## src/rtl/udp_frame_tx.sv

```systemverilog
// udp_frame_tx: single-stream Ethernet/IPv4/UDP frame sequencer feeding rgmii_tx byte by byte
module udp_frame_tx #(
    parameter logic [47:0] DST_MAC     = 48'hFF_FF_FF_FF_FF_FF,
    parameter logic [47:0] SRC_MAC     = 48'h02_00_00_00_00_01,
    parameter logic [31:0] SRC_IP      = 32'hC0A8_010A,
    parameter logic [31:0] DST_IP      = 32'hC0A8_0101,
    parameter logic [15:0] SRC_PORT    = 16'd5000,
    parameter logic [15:0] DST_PORT    = 16'd5000,
    parameter logic [7:0]  TTL         = 8'd64,
    parameter int          PAYLOAD_MAX = 1472,
    parameter int          IFG_BYTES   = 12
) (
    input  logic        clk,
    input  logic        rst,
    input  logic        start,
    input  logic [10:0] payload_len,
    input  logic [7:0]  pl_data,
    input  logic        pl_valid,
    output logic        pl_ready,
    output logic [7:0]  tx_data,
    output logic        tx_valid,
    output logic        busy,
    output logic        done,
    output logic        underrun
);
    localparam logic [3:0] IDLE = 4'd0;
    localparam logic [3:0] PRE  = 4'd1;
    localparam logic [3:0] SFD  = 4'd2;
    localparam logic [3:0] ETH  = 4'd3;
    localparam logic [3:0] IP   = 4'd4;
    localparam logic [3:0] UDP  = 4'd5;
    localparam logic [3:0] PAY  = 4'd6;
    localparam logic [3:0] PAD  = 4'd7;
    localparam logic [3:0] FCS  = 4'd8;
    localparam logic [3:0] IFG  = 4'd9;
    localparam logic [10:0] PL_MAX = 11'(PAYLOAD_MAX);

    function automatic logic [31:0] crc_byte(input logic [31:0] c, input logic [7:0] d);
        logic [31:0] r;
        r = c ^ {24'h0, d};
        for (int i = 0; i < 8; i++) r = r[0] ? (r >> 1) ^ 32'hEDB88320 : r >> 1;
        return r;
    endfunction

    logic [3:0]   state, cur, nxt;
    logic [10:0]  cnt, lim, len_q, pad_n;
    logic [15:0]  id, csum, tot_len, udp_len, fold2;
    logic [16:0]  fold1;
    logic [19:0]  sum;
    logic [31:0]  crc;
    logic [335:0] hdr;
    logic [5:0]   hidx;
    logic [7:0]   hdr_b, byte_c;
    logic         go, last;

    // state/cnt name the byte leaving on the next edge; an accepted start acts as PRE byte 0
    assign go      = state == IDLE && start && !busy;
    assign cur     = go ? PRE : state;
    assign pad_n   = len_q < 11'd18 ? 11'd18 - len_q : 11'd0;
    assign tot_len = 16'(len_q) + 16'd28;
    assign udp_len = 16'(len_q) + 16'd8;
    assign sum     = 20'h4500 + 20'(tot_len) + 20'(id) + 20'h4000 + 20'({TTL, 8'h11})
                   + 20'(SRC_IP[31:16]) + 20'(SRC_IP[15:0]) + 20'(DST_IP[31:16]) + 20'(DST_IP[15:0]);
    assign fold1   = 17'(sum[15:0]) + 17'(sum[19:16]);
    assign fold2   = fold1[15:0] + 16'(fold1[16]);
    assign hdr     = {DST_MAC, SRC_MAC, 16'h0800,
                      16'h4500, tot_len, id, 16'h4000, TTL, 8'h11, csum, SRC_IP, DST_IP,
                      SRC_PORT, DST_PORT, udp_len, 16'h0000};
    assign hidx    = cnt[5:0] + (cur == IP ? 6'd14 : cur == UDP ? 6'd34 : 6'd0);
    assign hdr_b   = hdr[(41 - int'(hidx)) * 8 +: 8];
    assign byte_c  = cur == PRE ? 8'h55 :
                     cur == SFD ? 8'hD5 :
                     (cur == ETH || cur == IP || cur == UDP) ? hdr_b :
                     cur == PAY ? (pl_valid ? pl_data : 8'h00) :
                     cur == FCS ? ~crc[8 * cnt[1:0] +: 8] : 8'h00;
    assign last    = cnt + 11'd1 == lim;

    always_comb begin
        lim = 11'd1;
        nxt = IDLE;
        case (cur)
            PRE:     begin lim = 11'd7;  nxt = SFD; end
            SFD:     nxt = ETH;
            ETH:     begin lim = 11'd14; nxt = IP; end
            IP:      begin lim = 11'd20; nxt = UDP; end
            UDP:     begin lim = 11'd8;  nxt = len_q != 11'd0 ? PAY : pad_n != 11'd0 ? PAD : FCS; end
            PAY:     begin lim = len_q;  nxt = pad_n != 11'd0 ? PAD : FCS; end
            PAD:     begin lim = pad_n;  nxt = FCS; end
            FCS:     begin lim = 11'd4;  nxt = IFG; end
            IFG:     lim = 11'(IFG_BYTES);
            default: nxt = IDLE;
        endcase
    end

    always_ff @(posedge clk) begin
        if (!rst) begin
            state    <= IDLE;
            cnt      <= 11'd0;
            len_q    <= 11'd0;
            id       <= 16'd0;
            csum     <= 16'd0;
            crc      <= 32'hFFFFFFFF;
            tx_data  <= 8'h00;
            tx_valid <= 1'b0;
            pl_ready <= 1'b0;
            busy     <= 1'b0;
            done     <= 1'b0;
            underrun <= 1'b0;
        end else begin
            state    <= last ? nxt : cur;
            cnt      <= last ? 11'd0 : cnt + 11'd1;
            if (go) len_q <= payload_len > PL_MAX ? PL_MAX : payload_len;
            // len_q is settled after the first PRE cycle, so the checksum is final well before IP
            if (state == PRE) csum <= ~fold2;
            crc      <= cur == IDLE ? 32'hFFFFFFFF :
                        (cur == ETH || cur == IP || cur == UDP || cur == PAY || cur == PAD) ? crc_byte(crc, byte_c) : crc;
            if (cur == IFG && last) id <= id + 16'd1;
            tx_data  <= byte_c;
            tx_valid <= cur != IDLE && cur != IFG;
            pl_ready <= (last ? nxt : cur) == PAY;
            busy     <= cur != IDLE;
            done     <= cur == IFG && last;
            underrun <= cur == PAY && !pl_valid;
        end
    end
endmodule

```

## config.mk

```make
export PLATFORM = ihp-sg13g2
export DESIGN_NAME = udp_frame_tx
export DESIGN_NICKNAME = d
export VERILOG_FILES = /design/src/rtl/udp_frame_tx.sv
export SDC_FILE = /design/constraint.sdc
export NUM_CORES = 1
export LEC_CHECK = 0
export BUFFER_PORTS_ARGS = -buffer_cell sg13g2_buf_4
export CORE_UTILIZATION = 60
export DETAILED_ROUTE_END_ITERATION = 8
export PLACE_DENSITY = 0.78
export SETUP_SLACK_MARGIN = 0.2
export SYNTH_ARGS = -nofsm -noshare
export SYNTH_HDL_FRONTEND = slang
export SYNTH_SLANG_ARGS = --single-unit
```

## constraint.sdc

```tcl
create_clock -name clk -period 6.12 [get_ports clk]
set_input_delay 1.53 -clock clk [delete_from_list [all_inputs] [get_ports clk]]
set_output_delay 1.53 -clock clk [all_outputs]
set_load 0.05 [all_outputs]
```

## ihp-sg13g2_excerpts/config.mk

```make
# From ihp-sg13g2/config.mk (excerpt)
# The design's config.mk overrides what is set with ?=.
export DONT_USE_CELLS += \
sg13g2_lgcp_1 \
sg13g2_sighold \
sg13g2_slgcp_1 \
sg13g2_dfrbp_2
export MIN_ROUTING_LAYER    ?= Metal2
export MAX_ROUTING_LAYER    ?= Metal5
```

## ihp-sg13g2_excerpts/tech.lef

```lef
# From ihp-sg13g2/lef/sg13g2_tech.lef (excerpt)
LAYER Metal2
  TYPE ROUTING ;
  DIRECTION VERTICAL ;
  PITCH 0.48 ;
  WIDTH 0.20 ;
END Metal2
LAYER Metal3
  TYPE ROUTING ;
  DIRECTION HORIZONTAL ;
  PITCH 0.42 ;
  WIDTH 0.20 ;
END Metal3
LAYER Metal4
  TYPE ROUTING ;
  DIRECTION VERTICAL ;
  PITCH 0.48 ;
  WIDTH 0.20 ;
END Metal4
LAYER Metal5
  TYPE ROUTING ;
  DIRECTION HORIZONTAL ;
  PITCH 0.42 ;
  WIDTH 0.20 ;
END Metal5
# From ihp-sg13g2/lef/sg13g2_stdcell.lef (excerpt)
SITE CoreSite
  CLASS CORE ;
  SIZE 0.48 BY 3.78 ;
END CoreSite
```

## ihp-sg13g2_excerpts/setRC.tcl

```tcl
# From ihp-sg13g2/setRC.tcl (excerpt)
# kohm/um and pF/um, for estimates until the routed wires are extracted.
set_layer_rc -layer Metal2 -resistance 2.53519E-03 -capacitance 1.69121E-04
set_layer_rc -layer Metal3 -resistance 1.54329E-03 -capacitance 1.82832E-04
set_layer_rc -layer Metal4 -resistance 6.31424E-04 -capacitance 1.66454E-04
set_layer_rc -layer Metal5 -resistance 6.84051E-04 -capacitance 8.57431E-05
set_wire_rc -signal -resistance 2.07259E-03 -capacitance 1.73072E-04
set_wire_rc -clock -resistance 2.48603E-03 -capacitance 1.44812E-04
```

## ihp-sg13g2_excerpts/cells.lib

```liberty
/* An excerpt, not the whole library; the values are those that the flow read. Cells: for some kinds
   of gate, the type with the most instances after synthesis (run 1). It also covers part of the
   worst setup path after layout (run 1). Some of that path's arcs have their delay table, in full.
   Other cells, attributes and tables are omitted. */
/* ihp-sg13g2/lib/sg13g2_stdcell_typ_1p20V_25C.lib */
library (sg13g2_stdcell_typ_1p20V_25C) {
  delay_model : table_lookup;
  capacitive_load_unit (1,pf);
  leakage_power_unit : "1pW";
  time_unit : "1ns";
  voltage_unit : "1V";
  nom_temperature : 25;
  nom_voltage : 1.2;
  operating_conditions (sg13g2_stdcell_typ_1p20V_25C) {
    process : 1;
    temperature : 25;
    voltage : 1.2;
  }
  lu_table_template (TIMING_DELAY_7x7ds1) {
    variable_1 : input_net_transition;
    variable_2 : total_output_net_capacitance;
  }
  cell (sg13g2_dfrbpq_1) {
    area : 48.9888;
    cell_leakage_power : 510.516;
    pin (Q) {
      direction : "output";
      function : "IQ";
    }
    pin (CLK) {
      direction : "input";
      capacitance : 0.00276968;
    }
    pin (D) {
      direction : "input";
      capacitance : 0.00141962;
    }
    pin (RESET_B) {
      direction : "input";
      capacitance : 0.00508666;
    }
    ff (IQ,IQN) {
      clear : "RESET_B'";
      clocked_on : "CLK";
      next_state : "D";
    }
  }
  cell (sg13g2_nand2_1) {
    area : 7.2576;
    cell_leakage_power : 81.2456;
    pin (Y) {
      direction : "output";
      function : "!(A*B)";
    }
    pin (A) {
      direction : "input";
      capacitance : 0.00288593;
    }
    pin (B) {
      direction : "input";
      capacitance : 0.00297812;
    }
  }
  cell (sg13g2_nor2_1) {
    area : 7.2576;
    cell_leakage_power : 82.9235;
    pin (Y) {
      direction : "output";
      function : "!(A+B)";
    }
    pin (A) {
      direction : "input";
      capacitance : 0.00304068;
    }
    pin (B) {
      direction : "input";
      capacitance : 0.00291906;
    }
  }
  cell (sg13g2_nor4_2) {
    area : 21.7728;
    pin (Y) {
      direction : "output";
      function : "!(A+B+C+D)";
      timing () {
        related_pin : "C";
        timing_sense : negative_unate;
        timing_type : combinational;
        cell_rise (TIMING_DELAY_7x7ds1) {
          index_1 ("0.0186, 0.0966, 0.174, 0.3294, 0.6408, 1.263, 2.5074");
          index_2 ("0.001, 0.0468, 0.078, 0.1296, 0.216, 0.36, 0.6");
          values ( \
            "0.0914896, 0.366506, 0.550948, 0.855455, 1.36546, 2.2153, 3.6316", \
            "0.115165, 0.392629, 0.577629, 0.883228, 1.39341, 2.24354, 3.6603", \
            "0.13108, 0.416917, 0.602156, 0.908036, 1.41844, 2.26848, 3.6865", \
            "0.153907, 0.466131, 0.653109, 0.959166, 1.47017, 2.32141, 3.73868", \
            "0.184139, 0.555214, 0.753106, 1.06475, 1.57717, 2.42881, 3.84633", \
            "0.230443, 0.693614, 0.92144, 1.25852, 1.78741, 2.64101, 4.05772", \
            "0.308915, 0.898428, 1.17894, 1.57503, 2.16212, 3.05847, 4.48963" \
          );
        }
      }
    }
    pin (A) {
      direction : "input";
      capacitance : 0.00575888;
    }
    pin (B) {
      direction : "input";
      capacitance : 0.00571716;
    }
    pin (C) {
      direction : "input";
      capacitance : 0.00567206;
    }
    pin (D) {
      direction : "input";
      capacitance : 0.00553397;
    }
  }
  cell (sg13g2_o21ai_1) {
    area : 9.072;
    cell_leakage_power : 126.64;
    pin (Y) {
      direction : "output";
      function : "!((A1+A2)*B1)";
    }
    pin (A1) {
      direction : "input";
      capacitance : 0.00337155;
    }
    pin (A2) {
      direction : "input";
      capacitance : 0.0033406;
    }
    pin (B1) {
      direction : "input";
      capacitance : 0.00320963;
    }
  }
  cell (sg13g2_or4_1) {
    area : 14.5152;
    pin (X) {
      direction : "output";
      function : "(A+B+C+D)";
      timing () {
        related_pin : "A";
        timing_sense : positive_unate;
        timing_type : combinational;
        cell_fall (TIMING_DELAY_7x7ds1) {
          index_1 ("0.0186, 0.0966, 0.174, 0.3294, 0.6408, 1.263, 2.5074");
          index_2 ("0.001, 0.0234, 0.039, 0.0648, 0.108, 0.18, 0.3");
          values ( \
            "0.186325, 0.273292, 0.314355, 0.376627, 0.47518, 0.635858, 0.90263", \
            "0.21251, 0.299456, 0.341238, 0.403, 0.501472, 0.662333, 0.928837", \
            "0.231399, 0.318971, 0.360401, 0.422785, 0.520952, 0.681753, 0.948369", \
            "0.259576, 0.349301, 0.391453, 0.454151, 0.552887, 0.713769, 0.980452", \
            "0.297874, 0.392412, 0.436033, 0.500334, 0.599201, 0.760749, 1.0277", \
            "0.342544, 0.448359, 0.494647, 0.560988, 0.661532, 0.823234, 1.09098", \
            "0.390952, 0.517973, 0.570618, 0.642783, 0.748923, 0.912335, 1.18113" \
          );
        }
      }
    }
    pin (A) {
      direction : "input";
      capacitance : 0.00258785;
    }
    pin (B) {
      direction : "input";
      capacitance : 0.00249715;
    }
    pin (C) {
      direction : "input";
      capacitance : 0.00246439;
    }
    pin (D) {
      direction : "input";
      capacitance : 0.00238229;
    }
  }
  cell (sg13g2_xnor2_1) {
    area : 14.5152;
    cell_leakage_power : 194.767;
    pin (Y) {
      direction : "output";
      function : "!(A^B)";
    }
    pin (A) {
      direction : "input";
      capacitance : 0.00562179;
    }
    pin (B) {
      direction : "input";
      capacitance : 0.00508831;
    }
  }
}
```

The excerpt's cells in the synthesized netlist (run 1)
{"lib_cell": "nor2_1", "count": 123, "total_area_um2": 892.7}
{"lib_cell": "nand2_1", "count": 116, "total_area_um2": 841.9}
{"lib_cell": "xnor2_1", "count": 106, "total_area_um2": 1538.6}
{"lib_cell": "dfrbpq_1", "count": 103, "total_area_um2": 5045.8}
{"lib_cell": "o21ai_1", "count": 103, "total_area_um2": 934.4}
{"lib_cell": "or4_1", "count": 8, "total_area_um2": 116.1}
{"lib_cell": "nor4_2", "count": 5, "total_area_um2": 108.9}
{"lib_cell": "other types (32)", "count": 737, "total_area_um2": 7842.2}
{"lib_cell": "all cells", "count": 1301, "total_area_um2": 17320.6}

Cell delays on the worst setup path of the routed design (run 1)
Loads are pin plus wire capacitance. Wire resistance can move a delay away from a plain table lookup.
{"block": "layout_path_start", "path_type": "register to register", "launch_clock_arrival_ns": 0.2954}
{"lib_cell": "dfrbpq_1", "pins": "CLK->Q", "edge_in_out": "rise->rise", "input_wire_delay_ns": 0.0000, "input_transition_ns": 0.0302, "load_pF": 0.0076, "cell_delay_ns": 0.1810}
{"lib_cell": "buf_1", "pins": "A->X", "edge_in_out": "rise->rise", "input_wire_delay_ns": 0.0000, "input_transition_ns": 0.0409, "load_pF": 0.0420, "cell_delay_ns": 0.1764}
{"lib_cell": "or3_1", "pins": "A->X", "edge_in_out": "rise->rise", "input_wire_delay_ns": 0.0008, "input_transition_ns": 0.1763, "load_pF": 0.0209, "cell_delay_ns": 0.1951}
{"lib_cell": "buf_1", "pins": "A->X", "edge_in_out": "rise->rise", "input_wire_delay_ns": 0.0001, "input_transition_ns": 0.0946, "load_pF": 0.0379, "cell_delay_ns": 0.1886}
{"lib_cell": "nand2_1", "pins": "B->Y", "edge_in_out": "rise->fall", "input_wire_delay_ns": 0.0002, "input_transition_ns": 0.1600, "load_pF": 0.0282, "cell_delay_ns": 0.2110}
{"lib_cell": "a221oi_1", "pins": "B2->Y", "edge_in_out": "fall->rise", "input_wire_delay_ns": 0.0001, "input_transition_ns": 0.1869, "load_pF": 0.0208, "cell_delay_ns": 0.3446}
{"lib_cell": "a22oi_1", "pins": "B1->Y", "edge_in_out": "rise->fall", "input_wire_delay_ns": 0.0004, "input_transition_ns": 0.3200, "load_pF": 0.0046, "cell_delay_ns": 0.1249}
{"lib_cell": "a221oi_1", "pins": "B2->Y", "edge_in_out": "fall->rise", "input_wire_delay_ns": 0.0000, "input_transition_ns": 0.1035, "load_pF": 0.0564, "cell_delay_ns": 0.6299}
{"lib_cell": "a221oi_1", "pins": "A2->Y", "edge_in_out": "rise->fall", "input_wire_delay_ns": 0.0024, "input_transition_ns": 0.7459, "load_pF": 0.0243, "cell_delay_ns": 0.3997}
{"lib_cell": "nor4_1", "pins": "A->Y", "edge_in_out": "fall->rise", "input_wire_delay_ns": 0.0006, "input_transition_ns": 0.2730, "load_pF": 0.0040, "cell_delay_ns": 0.2099}
{"lib_cell": "nand3b_1", "pins": "C->Y", "edge_in_out": "rise->fall", "input_wire_delay_ns": 0.0000, "input_transition_ns": 0.1412, "load_pF": 0.0291, "cell_delay_ns": 0.2762}
{"lib_cell": "nor4_2", "pins": "C->Y", "edge_in_out": "fall->rise", "input_wire_delay_ns": 0.0006, "input_transition_ns": 0.2602, "load_pF": 0.0142, "cell_delay_ns": 0.2305}
{"lib_cell": "nand2_1", "pins": "A->Y", "edge_in_out": "rise->fall", "input_wire_delay_ns": 0.0002, "input_transition_ns": 0.1948, "load_pF": 0.0183, "cell_delay_ns": 0.1765}
{"lib_cell": "and2_1", "pins": "A->X", "edge_in_out": "fall->fall", "input_wire_delay_ns": 0.0002, "input_transition_ns": 0.1468, "load_pF": 0.0030, "cell_delay_ns": 0.1088}
{"lib_cell": "or4_1", "pins": "A->X", "edge_in_out": "fall->fall", "input_wire_delay_ns": 0.0000, "input_transition_ns": 0.0248, "load_pF": 0.0036, "cell_delay_ns": 0.1985}
{"block": "layout_capture", "t_arrival_ns": 3.9528, "t_required_ns": 6.2986, "path_slack_ns": 2.3458}

==> qor.yml, run 1 <==
synthesis:
  ys_seq_elements: 103
  syn_area_per_cell_sq_um: 13.3
  synth_area_leaders: "dfrbpq_1 (29%), xnor2_1 (8.9%), o21ai_1 (5.4%)"
  syn_area_sq_um: 17300
  synthCells: 1301
  yosysTopAreaCellShare: 0.291
  synth_top_area_cell: "dfrbpq_1"
  ys_seq_area_frac: 0.291
  ys.warnings.count: 1
  yosysUniqueCellTypes: 39
layout:
  nNetsFinal: 1454
  area_delta_synth_final_pct: 9.49
  fill_cells: 1465
  final_common_cell: "nor2_1"
  drive_above_1_share: 0.0480
  num_antenna_cells: 0
  stdcell_count: 1438
  final_cell_mix: "nor2_1 (123), nand2_1 (116), buf_1 (108)"
detailed_routing:
  first_pass_iters: 5
  drtAntennaViolNets: 0
  drc: 0
  wl_per_cell_um: 27.0
  routed_wl_um: 38800
  vias: 9812
  drt_iter0_markers: 871
  via_per_inst: 6.82
floorplanning:
  dieArea_sq_um: 42000
  core-area_sq_um: 28200
  rows: 44
  taps: 0
  die_h_um: 205
  initial_core_util: 0.615
  fp.dieW_um: 205
  io_pins: 36
worst_setup_path:
  crit_path_end_kind: "flop"
  crit_path_start: "len_q[2]"
  rr_startpoint: "len_q[2]"
  crit_type: "flop to flop"
  reg2reg_slack_ps: 2350
  cp-start-kind: "flop"
  path_max_fanout: 8
  cp_data_required_time_ps: 6300
  cp_data_arrival_time_ps: 3950
clocking:
  path_clk_slew_ps: 30
  root_buffer: "buf_8"
  cts_buffer_depth: 2
  cts_setup_buffers: 0
  cts_tree: "done"
  clk_latency_ps: 310
  cts_sinks: 103
  htree_levels: 4
  cts_inserted_buffers: 17
  postCtsHoldBufs: 0
  ctsResizeCount: 0
min_path:
  hold_path_class: "flop to flop"
  min_from: "csum[5]"
sta:
  timing.final.crit_share: 0.617
  fin_crit_ps: 3770
  tns_ps: 0
  rsz0062_at_grt: "no"
  drv_fanout: 1
  holdWs_ps: 305
  relSlewSlack: 0.703
  tightest_slew_ps: 746
  drv_slew: 0
  fmax_mhz: 265
  setup_viol: 0
  finalClockSkew_ps: 13.1
  hold_violations: 0
global_route:
  grt_pass1_wl_um: 60800
  grt_max_degree: 17
  grt_pass1_vias: 9270
  overflow: 0
  grt.total_usage: 0.123
  antenna_found_initial: 0
run_status:
  outcome: "complete, but fails checks"
  violations: "fanout limit"
placed_design:
  dp_cells: 1412
  gp_congestion: 0.527
  portBuffers: 35
  hpwlAfterDp_um: 30700
pwr:
  p_comb_frac: 0.475
  clockPowerShare: 0.192
  pwr-share-seq: 0.333
  power_mw: 3.16
  intPower_mw: 1.99
  swShare: 0.369
  power_switching_mw: 1.17
  ir_drop_mv: 2.23
  p_per_area_nw_per_um2: 167
  leakage_nw: 666
flow_run:
  max-cap-violations: 0
==> sequential cells by signal (all words and copies together), names as in the netlist <==
register / cells
len_q: 11
id: 16
underrun: 1
tx_data: 8
csum: 16
tx_valid: 1
state: 4
done: 1
busy: 1
cnt: 11
crc: 32
pl_ready: 1
==> worst max-delay path: stages, from the launching register on <==
cell      delay, ps
dfrbpq_1        180
buf_1           180
or3_1           200
buf_1           190
nand2_1         210
a221oi_1        340
a22oi_1         120
a221oi_1        630
a221oi_1        400
nor4_1          210
nand3b_1        280
nor4_2          230
nand2_1         180
and2_1          110
or4_1           200
==> area by class of cell <==
class	instances	area, sq um	share of cell area
Clock buffer	17	749	0.0395
Tie cell	103	748	0.0394
Multi-Input combinational cell	1023	10900	0.573
Inverter	40	220	0.0116
Timing Repair Buffer	143	1290	0.0681
Clock inverter	9	49.0	0.00258
Sequential cell	103	5050	0.266
==> logic make-up after synthesis <==
group	count (synthesis)	share of synthesized area
AOI/OAI and AO/OA	298	0.179
xor gates and xnor gates	144	0.121
buffers and inverters	174	0.0812
DFF	103	0.291
muxes	34	0.0448
other	1	0.000419
and+or+nand+nor	547	0.282
==> per-stage QoR <==
step | util | area (sq um) | setup slack, ps
floorplan | - | 18100 | 2960
global placement | 0.645 | 18200 | 2270
finish | 0.673 | 19000 | 2350
CTS | 0.673 | 19000 | 2480
detailed placement | 0.645 | 18200 | 2300
global route | 0.673 | 19000 | 2140
==> power groups by stage <==
stage | sequential [mW] | clock (mW) | combinational [mW]
after floorplan | 1.07 | 0 | 1.13
after global placement | 1.06 | 0 | 1.44
after detailed placement | 1.06 | 0 | 1.45
after CTS | 1.05 | 0.613 | 1.47
after global routing | 1.06 | 0.636 | 1.61
final | 1.05 | 0.606 | 1.50
==> cell usage after synthesis <==
cell type and n:
buf_2 27, and3_1 13, xor2_1 38, inv_1 39, or3_1 7, nor2b_1 14
a21o_2 1, and4_1 8, a21oi_1 87, nand4_1 22, nand2_1 116, nand3_1 61
o21ai_1 103, buf_1 93, or4_1 8, nor3_1 47, buf_8 7, a21oi_2 1
and2_1 42, mux4_1 8, nand2b_1 19, nand2_2 1, a221oi_1 45, nand3b_1 11
xnor2_1 106, mux2_1 26, tiehi 1, nor2b_2 3, a21o_1 22, nor4_1 15
nor3_2 1, or2_1 27, dfrbpq_1 103, inv_2 1, nor4_2 5, nor2_1 123
a22oi_1 39, nor2_2 4, buf_4 7
==> final timing paths <==
check	to	depth (start not counted)
setup / recovery	csum[0]	14
hold / removal	csum[5]	2
setup reg to reg	csum[0]	14
hold reg to reg	csum[5]	2
==> per-layer routing <==
metal	wire length, um	up-vias	GRT usage
Metal2	18400	4544	0.301
Metal5	38	-	0
Metal1	-	4759	-
Metal3	17500	496	0.196
Metal4	2890	13	0.00827
Power figures use the tool's default switching activity.
==> run 2, diff against run 1 <==
==> constraint.sdc (replaced) <==
create_clock -name clk -period 3.5 [get_ports clk]
set_input_delay 0.875 -clock clk [delete_from_list [all_inputs] [get_ports clk]]
set_output_delay 0.875 -clock clk [all_outputs]
set_load 0.05 [all_outputs]
==> run 2 against run 1 <==
Compared with the run above:
- the run still ends with fanout limit unresolved
- global-route usage up 0.13 points
- first-iteration DRC count up 11%
- combinational power up 84%
- clock power up 73%
- register-to-register slack worse by 2000 ps
- via count up 2.5%
==> qor.yml, run 2 (synthesis results as in run 1) <==
detailed_routing:
  first_pass_iters: 5
  metal3_length_um: 17900
  drc: 0
  vias: 10100
  routed_wl_um: 40400
  drtAntennaViolNets: 0
  wl_metal2_um: 18800
  wl_metal4_um: 3450
  via_per_inst: 6.85
  wl_per_cell_um: 27.5
  drt_iter0_markers: 964
pwr:
  ir_drop_mv: 5.80
  leakage_nw: 658
  p_per_area_nw_per_um2: 295
worst_setup_path:
  max_stage_delay_ps: 420
  regToRegEndpoint: "crc[15]"
  crit_path_end_kind: "flop"
  crit_type: "flop to flop"
  cpMaxStageDelayCell: "xor2_1"
  rr_startpoint: "state[2]"
  cp_data_arrival_time_ps: 3330
  path_cells: "nor2b_2, buf_2, nand3_1, a221oi_1, nand2_1, buf_1, and2_1, a221oi_1, o21ai_1, nor4_2, xor2_1, xnor2_1, xnor2_1, a22oi_1"
  reg2reg_slack_ps: 330
  cp-start-kind: "flop"
  cp_data_required_time_ps: 3650
  crit_path_start: "state[2]"
  path_max_fanout: 8
  reg2reg_depth: 14
floorplanning:
  io_pins: 36
  dieArea_sq_um: 42000
  taps: 0
  rows: 44
  initial_core_util: 0.615
  core-area_sq_um: 28200
  die_h_um: 205
  fp.dieW_um: 205
clocking:
  path_clk_slew_ps: 30
  htree_levels: 4
  root_buffer: "buf_8"
  cts_sinks: 103
  cts_tree: "done"
  postCtsHoldBufs: 0
  cts_inserted_buffers: 17
  clk_latency_ps: 300
  cts_buffer_depth: 2
sta:
  drv_slew: 0
  fmax_mhz: 315
  postLayoutSetupSlackWorst_ps: 326
  setup_viol: 0
  fin_crit_ps: 3170
  hold_violations: 0
  drv_fanout: 1
  tns_ps: 0
  finalClockSkew_ps: 4.64
  tightest_slew_ps: 453
  rsz0062_at_grt: "no"
  timing.final.crit_share: 0.907
  relSlewSlack: 0.819
layout:
  top_regs: "crc: 32 flops, csum: 16 flops, id: 16 flops"
  final_common_cell: "buf_1"
  drive_above_1_share: 0.0579
  largest_reg_flops: 32
  area_delta_synth_final_pct: 11.1
  nNetsFinal: 1483
  regMostFlops: "crc"
  num_antenna_cells: 0
  stdcell_count: 1467
  final_cell_mix: "buf_1 (125), nor2_1 (123), nand2_1 (115)"
  fill_cells: 1418
placed_design:
  hpwlAfterDp_um: 31100
  gp_congestion: 0.566
  place_worst_setup_slack_ps: 274
  dp_cells: 1419
  portBuffers: 35
min_path:
  hold_path_depth: 2
  hold_path_class: "flop to flop"
  hold_path_end: "csum[5]"
  min_from: "csum[5]"
global_route:
  grt_pass1_wl_um: 61000
  overflow: 0
  grt.total_usage: 0.125
  grt_max_degree: 17
  antenna_found_initial: 0
  grt_pass1_vias: 9227
run_status:
  violations: "fanout limit"
  outcome: "complete, but fails checks"
flow_run:
  max-cap-violations: 0
## run 2: worst max path at each step
stage	end	slack (ps)	cells after the start
6_report	crc[15]	330	14
5_1_grt	crc[18]	130	14
4_1_cts	csum[0]	260	17
3_5_place_dp	csum[0]	270	17
3_3_place_gp	csum[0]	300	16
2_1_floorplan	crc[5]	970	17
## run 2: area by class of cell
class | instances | area, sq um | area share
clock buffer | 17 | 749 | 0.0390
clock inverter | 9 | 49.0 | 0.00255
sequential | 103 | 5050 | 0.262
timing repair buffer | 172 | 1540 | 0.0800
tie | 103 | 748 | 0.0389
multi-input combinational | 1023 | 10900 | 0.566
inverter | 40 | 220 | 0.0114
## run 2: routing by layer
metal	global-route usage	share of wire	up-vias
Metal1	-	-	4836
Metal2	0.308	0.47	4615
Metal3	0.196	0.44	588
Metal4	0.00604	0.085	14
Metal5	0.00109	0.0052	-
## run 2: metrics by stage
stage	cell area, sq um	total power [mW]	util	hold WS (ps)
floorplan	18100	3.84	-	266
detailed placement	18200	4.41	0.647	289
global route	19200	5.93	0.683	319
finish	19200	5.67	0.683	303
CTS	19000	5.51	0.675	299
global placement	18200	4.39	0.647	288
## run 2: where the power goes
group	internal, mW	switching [mW]
clock	0.692	0.360
sequential	1.76	0.108
combinational	1.11	1.65
total	3.56	2.11
## run 2: critical path: cells and delay by family, from the launching register on
kind	cells	cell delay, ps
buffers and inverters	2	310
AOI/OAI and AO/OA	4	770
and+or+nand+nor	5	950
xor gates and xnor gates	3	750
DFF	1	240
## run 2: repair_timing
item	in CTS	in global routing
endpoints found under the hold margin	0	0
resized for setup	0	4
setup buffers	0	22
setup endpoints to repair	0	38
==> run 3, diff against run 2 <==
--- a/config.mk
+++ b/config.mk
@@ -6,9 +6,11 @@
 export NUM_CORES = 1
 export LEC_CHECK = 0
 export BUFFER_PORTS_ARGS = -buffer_cell sg13g2_buf_4
-export CORE_UTILIZATION = 60
+export CELL_PAD_IN_SITES_DETAIL_PLACEMENT = 1
+export CELL_PAD_IN_SITES_GLOBAL_PLACEMENT = 1
+export CORE_UTILIZATION = 50
 export DETAILED_ROUTE_END_ITERATION = 8
-export PLACE_DENSITY = 0.78
+export PLACE_DENSITY_LB_ADDON = 0.1
 export SETUP_SLACK_MARGIN = 0.2
 export SYNTH_ARGS = -nofsm -noshare
 export SYNTH_HDL_FRONTEND = slang
==> run 3 against run 2 <==
Compared with the run above:
- die area rose by 16%
- total power rose by 2.1%
- register-to-register slack improved by 30 ps
- critical path type unchanged
- sequential power barely moved
- highest routed layer unchanged
- final cell count rose by 0.89%
- the flow still finishes with violations (fanout limit)
- global-route usage rose by 0.23 points
- non-clock buffer count rose by 13
- first-iteration DRC count fell by 17%
- clock skew rose by 0.60 ps
- sequential share of layout area fell by 0.14 points
==> qor.yml, run 3 (synthesis results as in run 1) <==
placed_design:
  hpwlAfterDp_um: 37300
  portBuffers: 35
  gp_congestion: 0.553
sta:
  fin_crit_ps: 3140
  hold_violations: 0
  setup_viol: 0
  drv_fanout: 1
  drv_slew: 0
  tightest_slew_ps: 481
  timing.final.crit_share: 0.897
  fmax_mhz: 319
  relSlewSlack: 0.808
  tns_ps: 0
  finalClockSkew_ps: 5.25
  rsz0062_at_grt: "no"
layout:
  area_delta_synth_final_pct: 11.6
  top_regs: "crc: 32 flops, csum: 16 flops, id: 16 flops"
  nNetsFinal: 1496
  final_common_cell: "buf_1"
  largest_reg_flops: 32
  drive_above_1_share: 0.0561
  multi_input_area_sq_um: 10900
  final-seq-area_sq_um: 5050
  regMostFlops: "crc"
  num_antenna_cells: 0
  final_cell_mix: "buf_1 (137), nor2_1 (123), nand2_1 (116)"
  fill_cells: 2452
pwr:
  power_switching_mw: 2.24
  intPower_mw: 3.56
  p_comb_frac: 0.490
  leakage_nw: 837
  power_mw: 5.79
  ir_drop_mv: 8.28
  pwr-share-seq: 0.322
  swShare: 0.386
  clockPowerShare: 0.187
  p_per_area_nw_per_um2: 300
run_status:
  outcome: "complete, but fails checks"
  violations: "fanout limit"
detailed_routing:
  wl_per_cell_um: 31.6
  drtAntennaViolNets: 0
  routed_wl_um: 46800
  wl_metal2_um: 23300
  first_pass_iters: 4
  via_per_inst: 6.70
  vias: 9915
  metal3_length_um: 21200
  drc: 0
  wl_metal4_um: 2190
  drt_iter0_markers: 796
floorplanning:
  rows: 48
  core-area_sq_um: 33700
  fp.dieW_um: 221
  initial_core_util: 0.514
  io_pins: 36
  taps: 0
  dieArea_sq_um: 48900
  die_h_um: 221
clocking:
  clk_latency_ps: 300
  path_clk_slew_ps: 30
  postCtsHoldBufs: 0
  cts_buffer_depth: 2
  cts_tree: "done"
  htree_levels: 4
  cts_inserted_buffers: 17
  root_buffer: "buf_8"
  cts_sinks: 103
global_route:
  overflow: 0
  antenna_found_initial: 0
  grt_pass1_vias: 10000
  grt.total_usage: 0.127
  grt_pass1_wl_um: 71000
  grt_max_degree: 17
worst_setup_path:
  cp-start-kind: "flop"
  cp_data_arrival_time_ps: 3330
  cp_data_required_time_ps: 3690
  crit_type: "flop to flop"
  path_max_fanout: 8
  crit_path_end_kind: "flop"
flow_run:
  max-cap-violations: 0
min_path:
  hold_path_class: "flop to flop"
run 3: cell types whose count changed in the layout (fill, tap and decap cells not counted):
cell      change
nand2_2       -1
nor4_2        -1
dfrbpq_2      -1
buf_8         +1
nand2_1       +1
dfrbpq_1      +1
buf_1        +12
nor4_1        +1
run 3: path summary, 6_finish.rpt:
kind / startpoint / slack [ps] / to / depth (start not counted)
worst max-delay path: state[0] / 360 / crc[25] / 14
worst min-delay path: csum[5] / 310 / csum[5] / 2
worst max register to register: state[0] / 360 / crc[25] / 14
worst min register to register: csum[5] / 310 / csum[5] / 2
run 3: area by class of cell:
cell class,count,share of cell area
clock buffers,17,0.0388
multi-input cells,1023,0.562
repair buffers,185,0.0853
clock inverters,9,0.00253
inverters,40,0.0114
tie cells,103,0.0387
flip-flops and latches,103,0.261
run 3: power groups by stage:
stage	combinational [mW]	sequential (mW)	clock, mW
2_1_floorplan	1.98	1.87	0
3_5_place_dp	2.68	1.88	0
6_report	2.84	1.87	1.09
4_1_cts	2.73	1.87	1.10
3_3_place_gp	2.65	1.87	0
5_1_grt	3.06	1.88	1.14
run 3: layer usage:
metal	part of all wire	global-route usage
Metal5	0.00085	0
Metal4	0.047	0.00673
Metal3	0.45	0.206
Metal2	0.50	0.305
run 3: repair_timing:
item	in CTS	in global routing
setup buffers	0	15
setup endpoints to repair	0	23
resized for setup	0	1
endpoints found under the hold margin	0	0
run 3: metrics by stage:
step	utilization	instance area, sq um	setup WS [ps]	instances	hold slack [ps]
floorplan	-	18100	972	1403	266
global placement	0.546	18400	348	1439	283
detailed placement	0.546	18400	346	1439	291
CTS	0.569	19200	314	1465	299
global route	0.574	19300	205	1480	315
finish	0.574	19300	360	1480	307
run 3: worst max-delay path, cell delays in order (launching register included):
cell      delay [ps]
dfrbpq_1         270
buf_1            190
xnor2_1          240
nand3_1          300
nand2_1          200
a221oi_1         120
or3_1            170
a21o_1           130
a221oi_1         280
xnor2_1          210
buf_1            180
xnor2_1          170
xor2_1           290
xnor2_1          150
a21o_1           120
